<file path="src/rtl/sys_cmd_pkg.sv">
// Shared types, opcodes and frame/response length helpers for the UART command initiator.
package sys_cmd_pkg;

    localparam logic [7:0] RF_WR_CMD   = 8'hAA;
    localparam logic [7:0] RF_RD_CMD   = 8'hBB;
    localparam logic [7:0] ALU_OP_CMD  = 8'hCC;
    localparam logic [7:0] ALU_NOP_CMD = 8'hDD;

    localparam int unsigned IDX_W  = 2;
    localparam int unsigned LEN_W  = 3;
    localparam int unsigned RCNT_W = 2;
    localparam int unsigned TO_W   = 16;

    typedef enum logic [1:0] {
        CMD_RF_WR   = 2'd0,
        CMD_RF_RD   = 2'd1,
        CMD_ALU_OP  = 2'd2,
        CMD_ALU_NOP = 2'd3
    } cmd_e;

    typedef enum logic [1:0] {
        ST_IDLE     = 2'd0,
        ST_SEND     = 2'd1,
        ST_WAIT_RSP = 2'd2,
        ST_DONE     = 2'd3
    } state_e;

    typedef struct packed {
        cmd_e       cmd;
        logic [3:0] addr;
        logic [7:0] wdata;
        logic [7:0] op_a;
        logic [7:0] op_b;
        logic [3:0] fun;
    } req_fields_t;

    // Number of bytes in the outgoing frame, opcode included.
    function automatic logic [LEN_W-1:0] frame_len(input cmd_e cmd);
        case (cmd)
            CMD_RF_WR:  return LEN_W'(3);
            CMD_RF_RD:  return LEN_W'(2);
            CMD_ALU_OP: return LEN_W'(4);
            default:    return LEN_W'(2);
        endcase
    endfunction

    // Number of response bytes the controller returns.
    function automatic logic [RCNT_W-1:0] rsp_len(input cmd_e cmd);
        case (cmd)
            CMD_RF_WR: return RCNT_W'(0);
            CMD_RF_RD: return RCNT_W'(1);
            default:   return RCNT_W'(2);
        endcase
    endfunction

endpackage

</file>
<file path="src/rtl/sys_cmd_master_frame_mux.sv">
// Selects the outgoing frame byte from the latched request fields and the byte index.
module sys_cmd_master_frame_mux
    import sys_cmd_pkg::*;
(
    input  req_fields_t      fields,
    input  logic [IDX_W-1:0] idx,
    output logic [7:0]       frame_byte_c,
    output logic [LEN_W-1:0] frame_len_c
);

    assign frame_len_c = frame_len(fields.cmd);

    always_comb begin
        frame_byte_c = 8'h00;
        case (fields.cmd)
            CMD_RF_WR: begin
                case (idx)
                    2'd0:    frame_byte_c = RF_WR_CMD;
                    2'd1:    frame_byte_c = {4'h0, fields.addr};
                    2'd2:    frame_byte_c = fields.wdata;
                    default: frame_byte_c = 8'h00;
                endcase
            end
            CMD_RF_RD: begin
                case (idx)
                    2'd0:    frame_byte_c = RF_RD_CMD;
                    2'd1:    frame_byte_c = {4'h0, fields.addr};
                    default: frame_byte_c = 8'h00;
                endcase
            end
            CMD_ALU_OP: begin
                case (idx)
                    2'd0:    frame_byte_c = ALU_OP_CMD;
                    2'd1:    frame_byte_c = fields.op_a;
                    2'd2:    frame_byte_c = fields.op_b;
                    default: frame_byte_c = {4'h0, fields.fun};
                endcase
            end
            default: begin
                case (idx)
                    2'd0:    frame_byte_c = ALU_NOP_CMD;
                    2'd1:    frame_byte_c = {4'h0, fields.fun};
                    default: frame_byte_c = 8'h00;
                endcase
            end
        endcase
    end

endmodule

</file>
<file path="src/rtl/sys_cmd_master.sv">
// Host-side UART command initiator: serialises one request, collects the response.
// Optional response timeout enabled by defining SYS_CMD_TIMEOUT_EN.
module sys_cmd_master
    import sys_cmd_pkg::*;
#(
    parameter int unsigned TIMEOUT_CYCLES = 4096
) (
    input  logic        clk,
    input  logic        rst,
    input  logic        req_valid,
    output logic        req_ready,
    input  logic [1:0]  req_cmd,
    input  logic [3:0]  req_addr,
    input  logic [7:0]  req_wdata,
    input  logic [7:0]  req_op_a,
    input  logic [7:0]  req_op_b,
    input  logic [3:0]  req_fun,
    output logic [7:0]  tx_data,
    output logic        tx_valid,
    input  logic        tx_ready,
    input  logic [7:0]  rx_data,
    input  logic        rx_valid,
    output logic        rsp_valid,
    output logic [15:0] rsp_data,
    output logic        rsp_timeout,
    output logic        busy
);

    if (TIMEOUT_CYCLES < 2) begin : g_bad_timeout
        $error("sys_cmd_master: TIMEOUT_CYCLES must be at least 2");
    end

    state_e              state_q, state_nx;
    req_fields_t         fld_q, fld_nx;
    logic [IDX_W-1:0]    idx_q, idx_nx;
    logic [RCNT_W-1:0]   rcnt_q, rcnt_nx;
    logic [15:0]         rsp_nx;
    logic [7:0]          frame_byte_c;
    logic [LEN_W-1:0]    frame_len_c;
    logic                load_c;
    logic                last_c;

`ifdef SYS_CMD_TIMEOUT_EN
    localparam logic [TO_W-1:0] TO_LAST = TO_W'(TIMEOUT_CYCLES - 1);
    logic [TO_W-1:0] to_cnt_q, to_cnt_nx;
    logic            tout_nx;
`endif

    // Mux is fed the next-cycle fields/index so tx_data can be registered.
    sys_cmd_master_frame_mux u_frame_mux (
        .fields       (fld_nx),
        .idx          (idx_nx),
        .frame_byte_c (frame_byte_c),
        .frame_len_c  (frame_len_c)
    );

    assign load_c = (state_q == ST_IDLE) && req_valid;
    assign last_c = (state_q == ST_SEND) &&
                    ({1'b0, idx_q} == (frame_len_c - LEN_W'(1)));

    // Request field latch and byte index.
    always_comb begin
        fld_nx = fld_q;
        idx_nx = idx_q;
        if (load_c) begin
            fld_nx = '{cmd:   cmd_e'(req_cmd),
                       addr:  req_addr,
                       wdata: req_wdata,
                       op_a:  req_op_a,
                       op_b:  req_op_b,
                       fun:   req_fun};
            idx_nx = '0;
        end else if ((state_q == ST_SEND) && tx_ready && !last_c) begin
            idx_nx = idx_q + IDX_W'(1);
        end
    end

    // Next-state and response assembly.
    always_comb begin
        state_nx = state_q;
        rcnt_nx  = rcnt_q;
        rsp_nx   = rsp_data;
`ifdef SYS_CMD_TIMEOUT_EN
        to_cnt_nx = '0;
        tout_nx   = rsp_timeout;
`endif
        case (state_q)
            ST_IDLE: begin
                if (req_valid) begin
                    rcnt_nx  = '0;
                    rsp_nx   = '0;
`ifdef SYS_CMD_TIMEOUT_EN
                    tout_nx  = 1'b0;
`endif
                    state_nx = ST_SEND;
                end
            end
            ST_SEND: begin
                if (tx_ready && last_c) begin
                    state_nx = (fld_q.cmd == CMD_RF_WR) ? ST_DONE : ST_WAIT_RSP;
                end
            end
            ST_WAIT_RSP: begin
`ifdef SYS_CMD_TIMEOUT_EN
                to_cnt_nx = rx_valid ? '0 : to_cnt_q + TO_W'(1);
`endif
                if (rx_valid) begin
                    if (rcnt_q == '0) begin
                        rsp_nx[7:0] = rx_data;
                    end else begin
                        rsp_nx[15:8] = rx_data;
                    end
                    rcnt_nx = rcnt_q + RCNT_W'(1);
                    if (rcnt_nx == rsp_len(fld_q.cmd)) begin
                        state_nx = ST_DONE;
                    end
                end
`ifdef SYS_CMD_TIMEOUT_EN
                else if (to_cnt_q == TO_LAST) begin
                    state_nx = ST_DONE;
                    tout_nx  = 1'b1;
                end
`endif
            end
            default: begin
                state_nx = ST_IDLE;
            end
        endcase
    end

    always_ff @(posedge clk) begin
        if (rst) begin
            state_q   <= ST_IDLE;
            fld_q     <= '0;
            idx_q     <= '0;
            rcnt_q    <= '0;
            rsp_data  <= '0;
            tx_valid  <= 1'b0;
            tx_data   <= 8'h00;
            req_ready <= 1'b1;
            busy      <= 1'b0;
            rsp_valid <= 1'b0;
        end else begin
            state_q   <= state_nx;
            fld_q     <= fld_nx;
            idx_q     <= idx_nx;
            rcnt_q    <= rcnt_nx;
            rsp_data  <= rsp_nx;
            tx_valid  <= (state_nx == ST_SEND);
            tx_data   <= (state_nx == ST_SEND) ? frame_byte_c : 8'h00;
            req_ready <= (state_nx == ST_IDLE);
            busy      <= (state_nx != ST_IDLE);
            rsp_valid <= (state_nx == ST_DONE);
        end
    end

`ifdef SYS_CMD_TIMEOUT_EN
    always_ff @(posedge clk) begin
        if (rst) begin
            to_cnt_q    <= '0;
            rsp_timeout <= 1'b0;
        end else begin
            to_cnt_q    <= to_cnt_nx;
            rsp_timeout <= tout_nx;
        end
    end
`else
    assign rsp_timeout = 1'b0;
`endif

endmodule

</file>
<file path="config.mk">
export PLATFORM = ihp-sg13g2
export DESIGN_NAME = sys_cmd_master
export DESIGN_NICKNAME = d
export VERILOG_FILES = /design/src/rtl/sys_cmd_pkg.sv /design/src/rtl/sys_cmd_master_frame_mux.sv /design/src/rtl/sys_cmd_master.sv
export SDC_FILE = /design/constraint.sdc
export NUM_CORES = 1
export LEC_CHECK = 0
export BUFFER_PORTS_ARGS = -buffer_cell sg13g2_buf_1
export CAP_MARGIN = 10
export CORE_MARGIN = 17
export CORE_UTILIZATION = 55
export DETAILED_ROUTE_END_ITERATION = 6
export HOLD_SLACK_MARGIN = 0.15
export PLACE_DENSITY = 0.81
export SLEW_MARGIN = 20
export SYNTH_ARGS = -nofsm -noshare
export SYNTH_HDL_FRONTEND = slang
export SYNTH_SLANG_ARGS = --single-unit
</file>
<file path="constraint.sdc">
create_clock -name clk -period 1.57 [get_ports clk]
set_input_delay 0.2355 -clock clk [delete_from_list [all_inputs] [get_ports clk]]
set_output_delay 0.2355 -clock clk [all_outputs]
set_load 0.02 [all_outputs]
</file>
After elaboration in Yosys (flattened, before gate mapping):

Cells that the tools add are included.
W data, S select, Z words.

* register bits: 68
* logic and storage cells: 79

* add/subtract/negate cells: 3
* equal/unequal tests: 15
* multiplexer cells: 26
* bitwise operators: 1
* reduce and logical (&&, ||, !) cells: 18

Operator list (number)
* $pmux W8 S3: 3
* $mux W34: 1
* $mux W16: 2
* $pmux W16 S2: 1
* $pmux W8 S2: 2
* $mux W2: 10
* $mux W8: 2
* $logic_not A2 Y1: 6
* $eq A2 B1 Y1 const B: 5
* $eq A2 B2 Y1 const B: 4
* $ne A2 B2 Y1 const B: 4
* $pmux W2 S2: 2
* $reduce_and A4 Y1: 2
* $pmux W2 S3: 1
* $pmux W3 S2: 1
* $logic_and A1 B1 Y1: 5
* $add A2 B1 Y2 const B: 2
* $reduce_bool A2 Y1: 2
* $eq A2 B3 Y1: 1
* $reduce_and A3 Y1: 1
* $sub A3 B1 Y3 const B: 1
* $eq A2 B2 Y1: 1
* $reduce_or A2 Y1: 1
* $logic_not A1 Y1: 1
* 2 further kinds: 2

Depth between registers and ports, before layout:

Gate-level depths: netlist (run 1).

* depth in word-level cells: 15
* gate-level depth with buffers: 8

By module:

Synthesis (run 1) repeated with hierarchy kept, for this count alone.

* cell total of the unflattened synthesis: 361
* area total of the unflattened synthesis: 6718.4 µm²

Modules (own cells, without submodules)
* sys_cmd_master: instances 1, cells each 286, area each 5878.5 µm²
* sys_cmd_master_frame_mux: instances 1, cells each 75, area each 839.9 µm²

Worst setup path before layout (run 1):

OpenSTA, ideal clock, no wires.

* kind: register -> register
* start: reg state_q[1]
* end: reg tx_data[3]
* library setup time: 0.127 ns
* data arrival time: 1.090 ns
* required time: 1.443 ns
* path slack: 0.353 ns
* stages on the path, launching flop included: 8
* buffers on the path: 1
* path through: dfrbpq_1 -> nand2b_2 -> nor2_1 -> buf_4 -> mux2_1 -> a21o_1 -> a221oi_1 -> a21oi_1

* longest elaborated chain between the ends: 15
* elaborated cells between the ends (all ways): 34
* those cells by class: add/sub: 1; eq/ne: 8; mux: 14; bitwise: 1; reduce/logical: 10

RTL lines
* from (decl): line sys_cmd_master.sv:33 `state_e state_q, state_nx;`
* from (signal assigned): line sys_cmd_master.sv:144 `state_q <= state_nx;`
* $logic_not A2 Y1: line sys_cmd_master.sv:57, sys_cmd_master.sv:87
* $logic_and A1 B1 Y1: line sys_cmd_master.sv:57 `assign load_c = (state_q == ST_IDLE) && req_valid;`
* $mux W34: line sys_cmd_master.sv:65 `if (load_c) begin`
* $eq A2 B2 Y1 / $logic_not A2 Y1 (equally long branches): line sys_cmd_pkg.sv:39, sys_cmd_master_frame_mux.sv:15
* $pmux W3 S2: line sys_cmd_pkg.sv:39 `case (cmd)`
* $sub A3 B1 Y3: line sys_cmd_master.sv:59 `({1'b0, idx_q} == (frame_len_c - LEN_W'(1)));`
* $eq A2 B3 Y1: line sys_cmd_master.sv:59
* $logic_and A1 B1 Y1: line sys_cmd_master.sv:58 `assign last_c = (state_q == ST_SEND) &&`
* $logic_not A1 Y1: line sys_cmd_master.sv:73 `end else if ((state_q == ST_SEND) && tx_ready && !last_c) begin`
* $logic_and A1 B1 Y1: line sys_cmd_master.sv:73
* $mux W2: line sys_cmd_master.sv:73
* $mux W2: line sys_cmd_master.sv:65
* $eq A2 B2 Y1, or another cell as far along: line sys_cmd_master_frame_mux.sv:17, sys_cmd_master_frame_mux.sv:32
* $pmux W8 S3, or another cell as far along: line sys_cmd_master_frame_mux.sv:32 `case (idx)`
* $pmux W8 S3: line sys_cmd_master_frame_mux.sv:15 `case (fields.cmd)`
* to (signal assigned): line sys_cmd_master.sv:150 `tx_data <= (state_nx == ST_SEND) ? frame_byte_c : 8'h00;`
* to (decl): line sys_cmd_master.sv:18 `output logic [7:0] tx_data,`

Several ways; a longest one is shown, not always the timed one.
A chain may end at the register's enable or synchronous reset.

Final worst setup path (run 1):

* start: reg state_q[1]
* end: reg fld_q[6] (netlist bit)

* longest elaborated chain between the ends: 3

RTL lines
* $logic_not A2 Y1: line sys_cmd_master.sv:57
* $logic_and A1 B1 Y1: line sys_cmd_master.sv:57
* $mux W34: line sys_cmd_master.sv:65
* to (signal assigned): line sys_cmd_master.sv:145 `fld_q <= fld_nx;`
* to (decl): line sys_cmd_master.sv:34 `req_fields_t fld_q, fld_nx;`

Every way passes these cells.

==> flow_summary.toml, run 1 <==
[global_routing]
antenna_found_initial = 0
track_usage_pct = 10.5
grt_use_metal4_pct = 0.821
metal3_usage_pct = 15.2
grt_max_degree = 17
grt_first_pass_wirelength_um = 23800
busiest_layer = "Metal2"
use_metal2_pct = 27.4
grt_overflow_total = 0
grt_pass1_vias = 3598

[routing]
drc = 0
wl_um = 14800
drtIter0Drc = 292
num_vias = 3549
via_per_inst = 5.72
ant_nets = 0
drtPass1Iterations = 4
detail_route.wl_per_cell_um = 23.9

[timing]
worst_pin_slew_ns = 0.499
timing.final.crit_share_pct = 92.8
finalCriticalPeriod_ns = 1.46
rsz0062_at_grt = "no"
fmax_mhz = 686
drv_fanout = 1
setup_viol = 0
slew_headroom_pct = 80.1
finalClockSkew_ns = 0.00793
hold_viol_final = 0
slew_viol_final = 0
finalSetupTns_ns = 0

[layout]
nFillCells = 479
drive_gt1_share_pct = 4.03
area_growth_pct = 31.9
layout.cells.most_common_list = "buf_1, nand2_1, dfrbpq_1, tiehi, a21oi_1"
nNetsFinal = 657
layout_commonest_cell = "buf_1"
diodes = 0
postLayoutCoreUtil_pct = 75.0

[critical_path]
reg2reg_slack_ns = 0.11
arrival_ns = 1.65
worstSetupStartpoint = "state_q[1]"
r2r-end = "fld_q[6]"
crit_end = "fld_q[6]"
cp.required_ns = 1.77
crit_type = "register to register"
crit_fanout = 8
end_kind = "register"
startpoint_type = "register"
worst_r2r_path_depth = 7
r2r_start = "state_q[1]"

[die]
core_area_um2 = 11400
die_h_um = 143
start_util_pct = 56.8
die_x_um = 143
rows = 28
taps = 0
ios = 76
dieArea_um2 = 20400

[run]
maxCapViolCount = 0

[cts]
clk_pin_slew_ns = 0.03
htree_levels = 4
root_buffer = "buf_4"
clkLatencyLatePin_ns = 0.33
cts_buffers = 17
cts_setup_buffers = 0
clkSinkCount = 68
cts_buffer_depth = 2
cts_tree = "built"

[power_and_ir_drop]
cellPowerDensity_nw_per_um2 = 484
peakVddDrop_mv = 5.38
finalPower_mw = 4.15
p_leak_nw = 237

[placement]
dp.final_hpwl_um = 10500
io_buffer_count = 74
gp_congestion = 0.523

[synthesis]
syn_area_per_cell_um2 = 16.0
synth_seq_cells = 68
syn_area_um2 = 6500
syn_inst = 407
ys_warn_count = 1
ys_types = 33
yosysSeqAreaShare_pct = 51.3

[min_path]
hold_class = "input port to register"

[status]
violations = "max-fanout violations"
status = "complete, but fails checks"
==> cells by family after synthesis <==
group                     Yosys count  synth area share (%)
AOI/OAI and AO/OA                  93                  14.1
xor gates and xnor gates            2                 0.447
buffers and inverters              37                  4.41
DFF                                68                  51.3
muxes                              18                  5.03
other                               2                 0.223
and+or+nand+nor                   187                  24.5
==> state kept, by name (all words and copies together), names as in the netlist <==
name and cells:
fld_q 34, rsp_data 16, tx_data 8, idx_q 2, rcnt_q 2, state_q 2, busy 1, req_ready 1
rsp_valid 1, tx_valid 1
==> cells in the mapped netlist <==
| library cell | instances | area, µm² |
|---|---|---|
| nor3_1 | 9 | 81.6 |
| nand2b_2 | 1 | 14.5 |
| buf_4 | 3 | 43.5 |
| nand2_1 | 73 | 530 |
| or2_1 | 4 | 36.3 |
| buf_2 | 7 | 63.5 |
| nand4_1 | 3 | 32.7 |
| nand2_2 | 1 | 10.9 |
| and3_1 | 2 | 25.4 |
| mux2_1 | 18 | 327 |
| buf_1 | 18 | 131 |
| or4_1 | 1 | 14.5 |
| tiehi | 1 | 7.26 |
| tielo | 1 | 7.26 |
| nor2b_2 | 1 | 12.7 |
| a21oi_2 | 2 | 29.0 |
| inv_1 | 9 | 49.0 |
| nor4_1 | 4 | 43.5 |
| o21ai_1 | 15 | 136 |
| dfrbpq_1 | 68 | 3330 |
| nand3_1 | 24 | 218 |
| nand2b_1 | 10 | 90.7 |
| a22oi_1 | 4 | 43.4 |
| and4_1 | 2 | 29.0 |
| a221oi_1 | 7 | 102 |
| nand3b_1 | 2 | 25.4 |
| xnor2_1 | 2 | 29.0 |
| a21o_1 | 4 | 50.8 |
| nor2b_1 | 25 | 227 |
| a21oi_1 | 61 | 553 |
| or3_1 | 2 | 25.4 |
| and2_1 | 6 | 54.4 |
| nor2_1 | 17 | 123 |
==> metrics by stage <==
step                hold WS, ns  std cells  area, µm²  worst slack (ns)
global placement          0.286        557       7560             0.161
global route              0.172        620       8570           0.00567
detailed placement        0.290        557       7560             0.124
CTS                       0.166        620       8570             0.153
finish                    0.184        620       8570             0.113
floorplan                 0.273        474       6980             0.353
==> worst min path at each step <==
stage	startpoint	to	cells after the start
CTS	req_op_a[6]	fld_q[18]	3
floorplan	fld_q[6]	fld_q[6]	2
global placement	rsp_data[7]	rsp_data[7]	2
detailed placement	rsp_data[2]	rsp_data[2]	2
global route	req_op_a[6]	fld_q[18]	3
finish	req_fun[3]	fld_q[3]	3
==> final cells by class <==
type / count / area [µm²] / area share, %
flip-flops and latches: 68 / 3330 / 38.9
inverters: 9 / 49.0 / 0.572
multi-input cells: 300 / 2860 / 33.4
clock buffers: 17 / 392 / 4.57
clock inverters: 12 / 65.3 / 0.762
tie cells: 69 / 501 / 5.84
repair buffers: 145 / 1370 / 15.9
==> layer usage <==
layer | wire length (µm) | vias up | part of all wire [%]
Metal5 | 31 | - | 0.21
Metal4 | 955 | 2 | 6.5
Metal3 | 6120 | 145 | 41
Metal2 | 7690 | 1602 | 52
Metal1 | - | 1800 | -
==> critical path, cell delays in order, from the launching register on <==
cell and delay, ns:
dfrbpq_1 0.23, nand2b_2 0.18, nor2_1 0.10, buf_1 0.21
buf_1 0.20, buf_1 0.20, nand2_1 0.10, a21oi_1 0.10
==> what timing repair did <==
| item | CTS | global route |
|---|---|---|
| hold buffers | 34 | 0 |
| gates resized for setup | 0 | 0 |
| hold endpoints to repair | 41 | 0 |
==> power breakdown <==
group	switching [mW]	internal (mW)	total, mW
Combinational	0.218	0.175	0.392
Sequential	0.0268	2.43	2.46
Clock	0.514	0.790	1.30
Note: power is estimated with default switching activity, not from simulation.
==> run 2, diff against run 1 <==
BUFFER_PORTS_ARGS = unset   (was -buffer_cell sg13g2_buf_1)
DONT_BUFFER_PORTS = 1   (was unset)
PLACE_DENSITY = 0.73   (was 0.81)
==> flow_summary.toml, run 2 (synthesis results as in run 1) <==
[global_routing]
grt_max_degree = 46
grt_pass1_vias = 3282
track_usage_pct = 9.64
grt_first_pass_wirelength_um = 21600
antenna_found_initial = 0
grt_overflow_total = 0

[routing]
wl_metal4_um = 705
detail_route.wl_per_cell_um = 24.7
drtIter0Drc = 278
top_layer_used = "Metal4"
drt-metal2-wl_um = 7160
num_vias = 3223
wl_metal3_um = 6110
drc = 0
wl_um = 14000
drtPass1Iterations = 4
via_per_inst = 5.69
ant_nets = 0

[cts]
clkSinkCount = 68
htree_levels = 4
cts_buffer_depth = 2
cts_buffers = 17
cts_tree = "built"
clkLatencyLatePin_ns = 0.33
root_buffer = "buf_4"
clk_pin_slew_ns = 0.03

[layout]
layout_commonest_cell = "nand2_1"
design_area_um2 = 8340
multi_input_area_um2 = 2870
fin_cells = 566
largest_reg_flops = 34
postLayoutCoreUtil_pct = 73.0
nNetsFinal = 603
layout.cells.most_common_list = "nand2_1, dfrbpq_1, tiehi, a21oi_1, dlygate4sd3_1"
seqCellArea_um2 = 3330
drive_gt1_share_pct = 4.59
area_growth_pct = 28.4
top_regs = "fld_q: 34 flops, rsp_data: 16 flops, tx_data: 8 flops"
nFillCells = 524
regMostFlops = "fld_q"
diodes = 0

[die]
dieArea_um2 = 20400
core_area_um2 = 11400
die_h_um = 143
taps = 0
rows = 28
start_util_pct = 56.8
die_x_um = 143
ios = 76

[timing]
worst_pin_slew_ns = 0.393
layout_setup_ws_ns = 0.108
hold_viol_final = 0
fmax_mhz = 684
finalClockSkew_ns = 0.00375
finalSetupTns_ns = 0
hold_ws_ns = 0.182
setup_viol = 0
drv_fanout = 1
timing.final.crit_share_pct = 93.1
slew_viol_final = 0
finalCriticalPeriod_ns = 1.46
slew_headroom_pct = 84.3

[critical_path]
path_common_cell = "buf_1"
end_kind = "register"
crit_slowest_cell = "dlygate4sd3_1"
crit_family = "buffers and inverters"
startpoint_type = "register"
arrival_ns = 1.68
path_buf_inv = 3
slowest_delay_ns = 0.37
crit_chain = "nand2b_2 > nor2_2 > buf_1 > buf_1 > nand2_1 > a21oi_1 > dlygate4sd3_1"
crit_fanout = 8
crit_type = "register to register"
cp.required_ns = 1.79

[placement]
preCtsSetupSlack_ns = 0.153
dp.final_hpwl_um = 9650
gp_congestion = 0.510
placed_area_um2 = 6970
io_buffer_count = 0
place_inst = 475

[status]
status = "complete, but fails checks"
violations = "max-fanout violations"

[power_and_ir_drop]
cellPowerDensity_nw_per_um2 = 494
peakVddDrop_mv = 5.35
finalPower_mw = 4.12
p_leak_nw = 245

[min_path]
hold_class = "input port to register"

[run]
maxCapViolCount = 0
run 2: cell count changes in the layout (fill, tap and decap cells not counted):
cell	before	now
nor2_2	0	1
nor2_1	17	16
buf_8	16	17
buf_2	3	2
dlygate4sd3_1	34	50
buf_1	108	38
run 2: timing repair:
item / CTS / global route
setup buffers: 0 / 6
hold buffers: 49 / 1
hold endpoints to repair: 61 / 1
setup endpoints to repair: 0 / 7
gates resized for setup: 0 / 2
run 2: final timing paths:
kind,end,startpoint,slack [ns],cells past startpoint
max,fld_q[30],state_q[1],0.11,7
min,state_q[0],req_valid,0.18,4
max reg2reg,fld_q[30],state_q[1],0.11,7
min reg2reg,fld_q[29],fld_q[29],0.30,2
run 2: cell type report:
class	instances	area share [%]
inverter	9	0.587
tie	69	6.00
clock inverter	12	0.783
clock buffer	17	4.70
sequential	68	39.9
timing repair buffer	91	13.6
multi-input combinational	300	34.4
run 2: report_power, final:
group | switching (mW) | internal, mW
Combinational | 0.186 | 0.176
Clock | 0.498 | 0.790
Sequential | 0.0401 | 2.43
run 2: worst reg2reg max path, stage delays in order (launching register included):
cell           delay (ns)
dfrbpq_1             0.19
nand2b_2             0.16
nor2_2               0.16
buf_1                0.15
buf_1                0.17
nand2_1              0.09
a21oi_1              0.07
dlygate4sd3_1        0.37
run 2: layer usage:
layer | vias up | global-route usage (%)
Metal3 | 98 | 15.4
Metal1 | 1688 | -
Metal2 | 1437 | 23.9
Metal5 | - | 0
Metal4 | 0 | 0.274
==> run 3, diff against run 2 <==
TNS_END_PERCENT = 1   (was unset)
clock period = 1.7 ns   (was 1.57 ns; I/O delays follow)
==> flow_summary.toml, run 3 (synthesis results as in run 1) <==
[timing]
slew_viol_final = 0
setup_viol = 0
finalClockSkew_ns = 0.0115
worst_pin_slew_ns = 0.453
timing.final.crit_share_pct = 95.3
drv_fanout = 1
slew_headroom_pct = 81.9
fmax_mhz = 617
hold_viol_final = 0
finalCriticalPeriod_ns = 1.62
rsz0062_at_grt = "yes"
hold_ws_ns = 0.181

[die]
taps = 0
dieArea_um2 = 20400
die_h_um = 143
core_area_um2 = 11400
rows = 28
start_util_pct = 56.8
die_x_um = 143
ios = 76

[cts]
root_buffer = "buf_4"
htree_levels = 4
cts_tree = "built"
cts_buffers = 17
cts_buffer_depth = 2
clk_pin_slew_ns = 0.03
clkLatencyLatePin_ns = 0.34
clkSinkCount = 68

[global_routing]
track_usage_pct = 9.58
grt_overflow_total = 0
antenna_found_initial = 0
grt_pass1_vias = 3273
grt_max_degree = 50
grt_first_pass_wirelength_um = 21400

[routing]
via_per_inst = 5.78
ant_nets = 0
drtPass1Iterations = 4
detail_route.wl_per_cell_um = 25.0
wl_um = 14300
drtIter0Drc = 196
drc = 0
num_vias = 3304

[status]
violations = "max-fanout violations"
status = "complete, but fails checks"

[power_and_ir_drop]
switchingPower_uw = 678
p_int_mw = 3.13
p_seq_share_pct = 59.9
p_comb_share_pct = 8.6
switching_share_pct = 17.8
peakVddDrop_mv = 5.61
p_leak_nw = 245
cellPowerDensity_nw_per_um2 = 453
p_clk_share_pct = 31.5

[placement]
gp_congestion = 0.511
place_inst = 476
io_buffer_count = 0
dp.final_hpwl_um = 9900

[min_path]
hold_class = "input port to register"

[layout]
drive_gt1_share_pct = 4.72
area_growth_pct = 29.4
layout_commonest_cell = "nand2_1"
top_regs = "fld_q: 34 flops, rsp_data: 16 flops, tx_data: 8 flops"
regMostFlops = "fld_q"
fin_cells = 572
nNetsFinal = 609
diodes = 0
largest_reg_flops = 34
layout.cells.most_common_list = "nand2_1, dfrbpq_1, tiehi, a21oi_1, dlygate4sd3_1"

[run]
maxCapViolCount = 0

[critical_path]
end_kind = "register"
crit_fanout = 8
startpoint_type = "register"
crit_type = "register to register"
arrival_ns = 1.84
cp.required_ns = 1.92
-- run 3: metrics by stage --
stage | worst slack, ns | area [µm²] | utilization [%] | power [mW] | setup TNS [ns]
2_1_floorplan | 0.483 | 6980 | - | 2.49 | 0
3_3_place_gp | 0.274 | 6970 | 60.9 | 2.53 | 0
3_5_place_dp | 0.237 | 6970 | 60.9 | 2.54 | 0
4_1_cts | 0.00717 | 8300 | 72.7 | 3.81 | 0
5_1_grt | -0.0172 | 8410 | 73.6 | 3.93 | -0.0244
6_report | 0.0805 | 8410 | 73.6 | 3.81 | 0
-- run 3: routing by layer --
metal   GRT usage [%]  wire length (µm)  vias up
Metal4          0.388               667        2
Metal2           23.5              7110     1504
Metal1              -                 -     1699
Metal5              0                34        -
Metal3           15.3              6460       99
-- run 3: power groups by stage --
stage          registers (mW)  clock network, mW  logic, mW
6_report                 2.28               1.20      0.327
5_1_grt                  2.28               1.29      0.359
4_1_cts                  2.28               1.22      0.311
3_5_place_dp             2.30                  0      0.233
3_3_place_gp             2.30                  0      0.229
2_1_floorplan            2.29                  0      0.203
-- run 3: worst paths after layout --
kind	startpoint	end	slack [ns]	cells past startpoint
hold reg to reg	fld_q[20]	fld_q[20]	0.30	2
setup reg to reg	state_q[1]	rsp_data[15]	0.08	7
setup / recovery	state_q[1]	rsp_data[15]	0.08	7
hold / removal	req_cmd[0]	fld_q[32]	0.18	2
-- run 3: what timing repair did --
item | CTS | global route
gates resized for setup | 0 | 3
setup endpoints to repair | 0 | 8
hold buffers | 54 | 0
endpoints found under the hold margin | 61 | 0
setup buffers | 0 | 5
-- run 3: worst max-delay path: stages (launching register included) --
cell and delay (ns):
dfrbpq_1 0.25, nor2b_2 0.17, buf_2 0.15, buf_1 0.15, buf_1 0.19, nand3_1 0.12
a21oi_1 0.08, dlygate4sd3_1 0.38
-- run 3: layout make-up --
type                    instances  area [µm²]
clock buffers                  17         392
repair buffers                 97        1200
flip-flops and latches         68        3330
multi-input cells             300        2870
clock inverters                12        65.3
fillers                       500        3020
inverters                       9        49.0
tie cells                      69         501
